<file path="src/rtl/code_ser_pkg.sv">
// Shared types and helpers for the code word serializer.
package code_ser_pkg;

  typedef enum logic [1:0] {
    IDLE  = 2'd0,
    SHIFT = 2'd1,
    GAP   = 2'd2
  } state_t;

  localparam int PAR_MAX_W = 1024;

  function automatic int cnt_width(input int width);
    return $clog2(width + 1);
  endfunction

  // Zero-extension does not change the XOR reduction, so any narrower word can be passed in.
  function automatic logic odd_par(input logic [PAR_MAX_W-1:0] v);
    return ~^v;
  endfunction

endpackage

</file>
<file path="src/rtl/code_serializer.sv">
// Serializes a parallel code word MSB-first onto A, one bit per clock, with optional idle gap.
// Define CODE_SER_PARITY_EN to append an odd-parity bit to every frame.
module code_serializer
  import code_ser_pkg::*;
#(
  parameter int   WIDTH      = 16,
  parameter logic IDLE_BIT   = 1'b0,
  parameter int   GAP_CYCLES = 0
) (
  input  logic             clk,
  input  logic             reset,
  input  logic [WIDTH-1:0] data_i,
  input  logic             valid_i,
  output logic             ready_o,
  output logic             A,
  output logic             busy_o,
  output logic             done_o
);

  localparam int CNT_W = cnt_width(WIDTH);
`ifdef CODE_SER_PARITY_EN
  localparam int FRAME_W = WIDTH + 1;
`else
  localparam int FRAME_W = WIDTH;
`endif
  localparam logic [CNT_W-1:0] CNT_LOAD = CNT_W'(FRAME_W - 1);
  localparam logic [7:0]       GAP_LOAD = (GAP_CYCLES > 0) ? 8'(GAP_CYCLES - 1) : 8'd0;

  state_t               r_state;
  logic [FRAME_W-1:0]   r_shift;
  logic [CNT_W-1:0]     r_cnt;
  logic [7:0]           r_gap;
  logic                 r_a;
  logic                 r_busy;
  logic                 r_done;

  state_t               w_state_nxt;
  logic [FRAME_W-1:0]   w_shift_nxt;
  logic [CNT_W-1:0]     w_cnt_nxt;
  logic [7:0]           w_gap_nxt;
  logic                 w_a_nxt;
  logic                 w_busy_nxt;
  logic                 w_done_nxt;
  logic [FRAME_W-1:0]   w_frame;
  logic                 w_accept;
  logic                 w_last_bit;

`ifdef CODE_SER_PARITY_EN
  assign w_frame = {data_i, odd_par(PAR_MAX_W'(data_i))};
`else
  assign w_frame = data_i;
`endif

  assign w_last_bit = (r_state == SHIFT) && (r_cnt == '0);
  // Without a gap the final-bit cycle may accept the next word so frames abut.
  assign ready_o    = (r_state == IDLE) || ((GAP_CYCLES == 0) && w_last_bit);
  assign w_accept   = valid_i && ready_o;

  always_comb begin
    w_state_nxt = r_state;
    w_shift_nxt = r_shift;
    w_cnt_nxt   = r_cnt;
    w_gap_nxt   = r_gap;
    w_a_nxt     = IDLE_BIT;
    w_busy_nxt  = 1'b0;
    w_done_nxt  = 1'b0;
    case (r_state)
      IDLE: ;
      SHIFT: begin
        if (r_cnt != '0) begin
          w_a_nxt     = r_shift[FRAME_W-1];
          w_shift_nxt = {r_shift[FRAME_W-2:0], 1'b0};
          w_cnt_nxt   = r_cnt - CNT_W'(1);
          w_done_nxt  = (r_cnt == CNT_W'(1));
          w_busy_nxt  = 1'b1;
        end else if (GAP_CYCLES > 0) begin
          w_state_nxt = GAP;
          w_gap_nxt   = GAP_LOAD;
          w_busy_nxt  = 1'b1;
        end else begin
          w_state_nxt = IDLE;
        end
      end
      GAP: begin
        if (r_gap == 8'd0) begin
          w_state_nxt = IDLE;
        end else begin
          w_gap_nxt  = r_gap - 8'd1;
          w_busy_nxt = 1'b1;
        end
      end
      default: w_state_nxt = IDLE;
    endcase

    // Acceptance overrides whatever the current state decided.
    if (w_accept) begin
      w_state_nxt = SHIFT;
      w_a_nxt     = w_frame[FRAME_W-1];
      w_shift_nxt = {w_frame[FRAME_W-2:0], 1'b0};
      w_cnt_nxt   = CNT_LOAD;
      w_busy_nxt  = 1'b1;
      w_done_nxt  = 1'b0;
    end
  end

  always_ff @(posedge clk) begin
    if (reset) begin
      r_state <= IDLE;
      r_shift <= '0;
      r_cnt   <= '0;
      r_gap   <= 8'd0;
      r_a     <= IDLE_BIT;
      r_busy  <= 1'b0;
      r_done  <= 1'b0;
    end else begin
      r_state <= w_state_nxt;
      r_shift <= w_shift_nxt;
      r_cnt   <= w_cnt_nxt;
      r_gap   <= w_gap_nxt;
      r_a     <= w_a_nxt;
      r_busy  <= w_busy_nxt;
      r_done  <= w_done_nxt;
    end
  end

  assign A      = r_a;
  assign busy_o = r_busy;
  assign done_o = r_done;

endmodule

</file>
<file path="config.mk">
export PLATFORM = ihp-sg13g2
export DESIGN_NAME = code_serializer
export DESIGN_NICKNAME = d
export VERILOG_FILES = /design/src/rtl/code_ser_pkg.sv /design/src/rtl/code_serializer.sv
export SDC_FILE = /design/constraint.sdc
export NUM_CORES = 1
export LEC_CHECK = 0
export BUFFER_PORTS_ARGS = -buffer_cell sg13g2_buf_4
export CORE_ASPECT_RATIO = 0.9
export CORE_MARGIN = 22
export CORE_UTILIZATION = 50
export CTS_CLUSTER_DIAMETER = 200
export DETAILED_ROUTE_END_ITERATION = 8
export MAX_ROUTING_LAYER = Metal4
export PLACE_DENSITY = 0.8
export SLEW_MARGIN = 40
export SYNTH_ARGS = -nofsm -noshare
export SYNTH_HDL_FRONTEND = slang
export SYNTH_SLANG_ARGS = --single-unit
</file>
<file path="constraint.sdc">
create_clock -name clk -period 1.3 [get_ports clk]
set_clock_uncertainty 0.2 [all_clocks]
set_input_delay 0 -clock clk [delete_from_list [all_inputs] [get_ports clk]]
set_output_delay 0 -clock clk [all_outputs]
set_load 0.1 [all_outputs]
</file>
======== After elaboration in Yosys (flattened, before gate mapping) ========
Cells that the tools add are included.
word-level totals
  input port bits ......................... 19
  register bits ........................... 33
cells by class
  $add $sub $neg .......................... 2
  reduce and logical (&&, ||, !) cells .... 16
  bitwise operators ....................... 4
  equality and inequality tests ........... 8
  mux-type cells .......................... 17
operators by type and width
  cell                 number
  $mux 16              3
  $mux 4               3
  $logic_not 8->1      1
  $sub 8x1->8 const B  1
  $mux 1               7
  $ne 2x2->1 const B   3
  $ne 3x3->1 const B   2
  $pmux 2 s3           1
  $reduce_and 2->1     3
  $reduce_and 3->1     2
  $eq 5x1->1 const B   1
  $logic_not 5->1      1
  $reduce_bool 5->1    1
  $sub 5x1->5 const B  1
  $mux 2               2
  $not 1->1            4
  $reduce_bool 2->1    2
  $reduce_or 4->1      1
  $eq 2x1->1 const B   1
  $eq 2x2->1 const B   1
  $logic_and 1x1->1    2
  $logic_not 2->1      1
  $pmux 1 s2           1
  $reduce_or 2->1      1
  $logic_or 1x1->1     1

======== Longest topological paths before layout ========
Gate-level depths: netlist (run 1).
  depth in word-level cells ............... 6
  gate-level depth with buffers ........... 5
  depth with buffers taken out ............ 4

======== Least setup slack after synthesis (run 1) ========
Ideal clock, no wire load.
  path type ............................... register to register
  from .................................... register r_cnt[0]
  to ...................................... register r_cnt[0]
  data required time ...................... 0.960 ns
  slack ................................... 0.073 ns
  library setup time ...................... 0.140 ns
  arrival ................................. 0.888 ns
  cell stages (with the launch flop) ...... 5
  path buffers ............................ 0
  cells stage by stage .................... dfrbpq_1 > nor2_2 > a21oi_2 > inv_2 > a221oi_1
on the way
  cells in the longest elaborated chain, start to end .. 6
  elaborated cells between the ends (all ways) .. 12
  classes of those cells .................. 1 x add/sub; 3 x mux; 8 x reduce/logical
RTL lines
  item                                RTL line                RTL
  start: declaration                  code_serializer.sv:31   logic [CNT_W-1:0] r_cnt;
  start signal: assignment            code_serializer.sv:118  r_cnt <= w_cnt_nxt;
  $logic_not 5->1 *                   code_serializer.sv:54   assign w_last_bit = (r_state == SHIFT) && (r_cnt == '0);
  $logic_and 1x1->1 *                 code_serializer.sv:54
  $logic_or 1x1->1 *                  code_serializer.sv:56   assign ready_o = (r_state == IDLE) || ((GAP_CYCLES == 0) && w_last_bit);
  via ready_o                         code_serializer.sv:14   output logic ready_o,
  $logic_and 1x1->1 *                 code_serializer.sv:57   assign w_accept = valid_i && ready_o;
  $reduce_bool 2->1 (no source line)  -
  $reduce_and 2->1 (no source line)   -
The timed path passes the listed nets; every way through them passes the cells marked *. The select of a mux whose other input is x is not followed.
A chain may end at the register's enable or synchronous reset.

======== Worst setup path after layout (run 1) ========
  from .................................... register r_cnt[0]
  to ...................................... register r_shift[12]
on the way
  cells in the longest elaborated chain, start to end .. 6
  elaborated cells between the ends (all ways) .. 9
  classes of those cells .................. 1 x mux; 8 x reduce/logical
RTL lines
  item                                RTL line                RTL
  $logic_not 5->1                     code_serializer.sv:54
  $logic_and 1x1->1                   code_serializer.sv:54
  $logic_or 1x1->1                    code_serializer.sv:56
  $logic_and 1x1->1                   code_serializer.sv:57
  $reduce_bool 2->1 (no source line)  -
  $reduce_and 2->1 (no source line)   -
  end signal: assignment              code_serializer.sv:117  r_shift <= w_shift_nxt;
  end: declaration                    code_serializer.sv:30   logic [FRAME_W-1:0] r_shift;
Several ways; a longest one is shown, not always the timed one.

==> summary.md, run 1 <==
| Metric | Value |
|---|---|
| Combined area of all synthesized cells | `0.002415 sq mm` |
| Final Net Count | `234` |
| Share of post-route cells with drive strength above 1 | `0.1596` |
| Total setup violations reported at the end of the flow | `0` |
| Area enclosed by the die boundary | `0.01289 sq mm` |
| Ys flop type | `dfrbpq_1` |
| Number of buffers created by CTS | `5` |
| Number of library cell types mapped by synthesis | `24` |
| Average via count per standard cell | `5.249` |
| Critical path cell sequence | `nor2_2, a21oi_2, buf_4, mux2_1` |
| Minimum period implied by the final worst setup slack | `1.170 ns` |
| Core footprint | `0.004688 sq mm` |
| Dpl cells | `190` |
| Worst setup path start | `r_cnt[0]` |
| Global placement routability congestion | `0.6113` |
| Worst-Skew Late Latency | `0.19 ns` |
| Leak pwr | `112.4 nW` |
| Critical Path Sink | `r_shift[12]` |
| Synth cell count leaders | `dfrbpq_1 (24), a21oi_1 (17), mux2_1 (16), nand2_1 (16)` |
| Remaining global-route overflow | `0` |
| PwrDens | `505.8 mW/mm^2` |
| Sequential fraction of the synthesis area | `0.4869` |
| Slew Limit Fails | `0` |
| Cell with the most instances after synthesis | `dfrbpq_1` |
| Mean cell area of the mapped netlist | `17.01 sq um` |
| CTS tree | `done` |
| Cell at the slowest stage of the critical path | `dfrbpq_1` |
| IR drop worst, VDD | `5750 uV` |
| Reg2reg setup slack | `0.13 ns` |
| Pins over their fanout limit | `0` |
| Largest net degree at the start of global routing | `9` |
| Count of fill cells added during filler insertion | `222` |
| Post-DRT Antenna Nets | `0` |
| Area of placed instances | `0.002898 sq mm` |
| Horizontal die dimension | `117.3 microns` |
| Worst path buffer plus inverter count | `1` |
| RSZ-0062 raised after global routing | `false` |
| I/O pin cnt | `23` |
| Delay of the slowest cell on the worst path | `0.27 ns` |
| Final std cells w/o fill | `213` |
| Final-layout setup total negative slack | `0 ns` |
| Top cells by area in the synthesized netlist | `dfrbpq_1 (49%), mux2_1 (12%), a21oi_1 (6.4%), nand2b_1 (5.6%), nor2b_1 (5.6%)` |
| Area share of the largest cell type after synthesis | `0.4869` |
| Kind of critical path | `reg2reg` |
| Crit path launch type | `flop` |
| Critical register-to-register path startpoint | `r_cnt[0]` |
| Instance count of the mapped netlist | `142` |
| Final instance area | `0.003264 sq mm` |
| Number of violations reported at the end of detailed-routing iteration 0 | `46` |
| Number of logic stages on the critical path including buffering | `4` |
| Die H | `109.9 microns` |
| N_diodes | `0` |
| Clock net sink count | `24` |
| First-pass detailed-route iteration total | `4` |
| Number of antenna violations at the first check in global routing | `0` |
| Via Count | `1118` |
| Fmax | `854.4 MHz` |
| Multi-input gate area | `0.001094 sq mm` |
| Tightest Pin Transition | `0.1692 ns` |
| Final hold violation count | `0` |
| Maximum fanout along the worst path | `8` |
| Vias in the first global route | `1151` |
| CTS clk-pin slew, worst paths | `0.04 ns` |
| DRC violations left | `0` |
| Final setup slack of the worst path | `0.1296 ns` |
| Count of input and output buffers | `22` |
| Crit Reg-Reg Endpoint | `r_shift[12]` |
| Data arrival, critical path | `1.04 ns` |
| Initial standard-cell utilization of the core | `0.5151` |
| Wire length of the first global-routing pass | `7.092 mm` |
| Status | `finished, final reports clean` |
| Headroom to the max-slew limit | `0.9325` |
| Number of warnings reported in the yosys synthesis log | `1` |
| Well tap count | `0` |
| Top cell type by total area after synthesis | `dfrbpq_1` |
| Worst reg-to-reg path cell count | `4` |
| Detailed-route wire length | `4.284 mm` |
| FF+latch area | `0.001176 sq mm` |
| Min-delay worst type | `in2reg` |
| Final critical-path share of the clock period | `0.9003` |
| Max-cap violations | `0` |
| Synthesis-to-finish area growth | `35.16%` |
| CP top delay family | `flip-flops` |
| Clock root cell | `buf_4` |
| Longest Clk Path Bufs | `2` |
| Worst setup slack before clock tree synthesis | `0.1416 ns` |
| H-tree Lvls | `2` |
| Rows | `17` |
| DPL Wire Length | `3.160 mm` |
| Overall global routing resource usage | `0.06729` |
| Flip-flop and latch count after synthesis | `24` |
| Per-cell routed wire length | `20.11 microns` |
| Crit end category | `flop` |
| Number of resized instances in the post-cts repair step | `0` |
| Required time at the worst-slack endpoint | `1.17 ns` |
-- placed cells by master (no fill, tap or decap), drive strengths merged, types with 15 or more instances in the layout --
cell and n:
buf 40, dfrbpq 24, mux2 16, tiehi 24
dlygate4sd3 18, nand2 16, a21oi 18, nand2b 15
nor2b 15
-- state kept, by name (all words and copies together), names as in the netlist --
signal and count:
A 1, r_cnt 5, r_state 1, done_o 1, busy_o 1, r_shift 15
-- cells by family (layout without fill, tap and decap cells) --
kind of cell | Yosys count | count (layout) | synth area share
AOI/OAI and AO/OA | 23 | 23 | 0.09767
xor gates and xnor gates | 3 | 3 | 0.01803
buffers and inverters | 15 | 63 | 0.05710
DFF | 24 | 24 | 0.4869
muxes | 16 | 16 | 0.1202
other | 1 | 24 | 0.003005
and+or+nand+nor | 60 | 60 | 0.2171
-- tightest hold or removal path, cell delays in order --
cell     delay (ns)
buf_4          0.07
buf_1          0.10
nand2_1        0.04
a21oi_1        0.06
mux2_1         0.11
-- final cells by class --
class,count,share of cell area
Multi-Input combinational cell,102,0.3352
Timing Repair Buffer,53,0.2196
Sequential cell,24,0.3602
Clock buffer,5,0.02223
Tie cell,24,0.05336
Inverter,5,0.009450
-- where the power goes --
group	internal, mW	switching, mW
combinational	0.154	0.121
sequential	1.06	0.0267
clock	0.142	0.148
total	1.36	0.295
-- worst min-delay path by stage --
stage	start	to	slack (ns)	cells after the start
5_1_grt	valid_i	r_shift[5]	0.04	5
3_5_place_dp	data_i[0]	r_shift[1]	0.04	4
2_1_floorplan	data_i[0]	r_shift[1]	-0.04	3
6_report	valid_i	r_shift[14]	0.03	5
3_3_place_gp	data_i[0]	r_shift[1]	0.04	4
4_1_cts	valid_i	r_shift[4]	0.02	5
-- stage by stage --
stage / hold WS [ns] / utilization / power [mW]
global placement: 0.04277 / 0.6180 / 1.326
finish: 0.02825 / 0.6962 / 1.651
floorplan: -0.03773 / - / 1.270
CTS: 0.02464 / 0.6962 / 1.655
detailed placement: 0.04489 / 0.6180 / 1.336
global route: 0.03988 / 0.6962 / 1.707
-- layer usage --
layer / wire [microns] / global-route usage / vias up
Metal3: 1667 / 0.06738 / 19
Metal4: 49 / 0 / 0
Metal1: - / - / 612
Metal2: 2568 / 0.1344 / 487
Metal5: 0 / - / -
-- what timing repair did --
action	CTS	global route
hold buffers	18	0
setup buffers	0	0
endpoints found under the hold margin	24	0
Note: power is estimated with default switching activity, not from simulation.
==> inputs of run 2 (changes only) <==
Settings changed: ABC_AREA from default to 1.
==> summary.md, run 2 <==
| Metric | Value |
|---|---|
| Largest net degree at the start of global routing | `9` |
| Clock net sink count | `24` |
| Sequential fraction of the synthesis area | `0.4905` |
| Average via count per standard cell | `5.391` |
| Remaining global-route overflow | `0` |
| Slew Limit Fails | `0` |
| Register name with the most flops | `r_shift` |
| Ys flop type | `dfrbpq_1` |
| Fmax | `808.4 MHz` |
| Rows | `17` |
| Number of violations reported at the end of detailed-routing iteration 0 | `112` |
| Crit end category | `flop` |
| Share of post-route cells with drive strength above 1 | `0.1975` |
| Area enclosed by the die boundary | `0.01283 sq mm` |
| Final critical-path share of the clock period | `0.9515` |
| Die H | `109.7 microns` |
| N_diodes | `0` |
| Longest Clk Path Bufs | `2` |
| Wire length of the first global-routing pass | `7.704 mm` |
| Well tap count | `0` |
| Kind of critical path | `reg2reg` |
| H-tree Lvls | `2` |
| Clock root cell | `buf_4` |
| Vias in the first global route | `1291` |
| Core footprint | `0.004658 sq mm` |
| IR drop worst, VDD | `3230 uV` |
| Data arrival, critical path | `1.12 ns` |
| Flip-flop and latch count after synthesis | `24` |
| Number of library cell types mapped by synthesis | `17` |
| Most common cell after layout, fill and taps aside | `nand2_1` |
| DPL Wire Length | `3.594 mm` |
| Crit path launch type | `flop` |
| Min-delay worst type | `reg2reg` |
| Top cell type by total area after synthesis | `dfrbpq_1` |
| I/O pin cnt | `23` |
| Mean cell area of the mapped netlist | `15.27 sq um` |
| Critical path cell sequence | `nor2_2, nand3_1, nand2_2, buf_8, buf_4, nand3_1, nor2b_1, nor2b_1` |
| CTS tree | `done` |
| Maximum fanout along the worst path | `8` |
| Tightest Pin Transition | `0.1760 ns` |
| Detailed-route wire length | `4.794 mm` |
| Initial standard-cell utilization of the core | `0.5146` |
| Overall global routing resource usage | `0.07416` |
| Horizontal die dimension | `117.0 microns` |
| Headroom to the max-slew limit | `0.9298` |
| Status | `finished, final reports clean` |
| Leak pwr | `108.3 nW` |
| Final Net Count | `259` |
| Synthesis-to-finish area growth | `38.83%` |
| Delay of the slowest cell on the worst path | `0.21 ns` |
| Post-DRT Antenna Nets | `0` |
| Required time at the worst-slack endpoint | `1.18 ns` |
| Instance count of the mapped netlist | `157` |
| Minimum period implied by the final worst setup slack | `1.237 ns` |
| Worst-Skew Late Latency | `0.20 ns` |
| Flip-flop count of the largest register, all copies and words added | `15` |
| Overall power consumption | `1.690 mW` |
| Via Count | `1283` |
| Cell at the slowest stage of the critical path | `dfrbpq_2` |
| DRC violations left | `0` |
| Cell with the most instances after synthesis | `nand2_1` |
| CTS clk-pin slew, worst paths | `0.05 ns` |
| Total setup violations reported at the end of the flow | `0` |
| Max-cap violations | `0` |
| Largest registers | `r_shift x15, r_cnt x5` |
| Area share of the largest cell type after synthesis | `0.4905` |
| Post-route worst hold slack | `0.08783 ns` |
| Number of instances on the worst hold path | `1` |
| First-pass detailed-route iteration total | `4` |
| Worst reg-to-reg path cell count | `8` |
| PwrDens | `507.7 mW/mm^2` |
| Number of buffers created by CTS | `5` |
| Per-cell routed wire length | `20.14 microns` |
| Synth cell count leaders | `nand2_1 (38), nand3_1 (32), nor2b_1 (29)` |
| Number of warnings reported in the yosys synthesis log | `1` |
| Pins over their fanout limit | `0` |
| Count of input and output buffers | `22` |
| Final hold violation count | `0` |
| Most frequent cells in the layout | `nand2_1 (37), nand3_1 (32), nor2b_1 (29)` |
| Number of antenna violations at the first check in global routing | `0` |
| Final-layout setup total negative slack | `0 ns` |
| Top cells by area in the synthesized netlist | `dfrbpq_1 (49%), nand3_1 (12%), nand2_1 (12%), nor2b_1 (11%), buf_8 (3.9%)` |
| Combined area of all synthesized cells | `0.002397 sq mm` |
| Global placement routability congestion | `0.6506` |
-- run 2: cell families (layout without fill, tap and decap cells) --
group | Yosys count | in the layout | synth area share
compound gates | 8 | 8 | 0.03028
buf+inv | 14 | 72 | 0.08630
flops | 24 | 24 | 0.4905
other cells | 1 | 24 | 0.003028
simple gates | 110 | 110 | 0.3899
-- run 2: path summary, 6_finish.rpt --
| kind | startpoint | end | slack (ns) |
|---|---|---|---|
| max | r_cnt[1] | r_shift[6] | 0.06 |
| min | r_cnt[1] | done_o | 0.09 |
| max reg2reg | r_cnt[1] | r_shift[6] | 0.06 |
| min reg2reg | r_cnt[1] | done_o | 0.09 |
-- run 2: layout make-up --
class | count | area [sq um]
sequential | 24 | 1183
clock buffer | 5 | 72.58
multi-input combinational | 118 | 1016
tie | 24 | 174.2
fill | 221 | 1330
inverter | 7 | 54.43
timing repair buffer | 60 | 827.4
-- run 2: per-stage QoR --
stage,cells,util,area (sq um),setup WS (ns)
after floorplan,180,-,2564,0.1554
after global placement,207,0.6097,2840,0.1062
after detailed placement,207,0.6097,2840,0.01529
after CTS,230,0.6884,3206,0.0002143
after global routing,238,0.7145,3328,-0.02755
final,238,0.7145,3328,0.06302
-- run 2: per-layer routing --
metal | routed length [microns] | GRT usage | vias to the layer above
Metal3 | 1959 | 0.07820 | 48
Metal1 | - | - | 671
Metal5 | 0 | - | -
Metal2 | 2578 | 0.1414 | 564
Metal4 | 255 | 0.001481 | 0
-- run 2: what timing repair did --
| action | 4_1_cts | 5_1_grt |
|---|---|---|
| endpoints found under the setup margin | 0 | 20 |
| endpoints found under the hold margin | 24 | 0 |
| setup buffers | 0 | 8 |
| resized for setup | 0 | 15 |
| hold buffers | 18 | 0 |
-- run 2: critical path, delay by kind of cell (launching register included) --
| kind | cells | cell delay, ns |
|---|---|---|
| and+or+nand+nor | 6 | 0.50 |
| buffers and inverters | 2 | 0.21 |
| DFF | 1 | 0.21 |
-- run 2: report_power, final --
| group | internal [mW] | switching [mW] |
|---|---|---|
| registers | 1.06 | 0.0209 |
| logic | 0.152 | 0.157 |
| clock network | 0.142 | 0.154 |
| total | 1.36 | 0.332 |
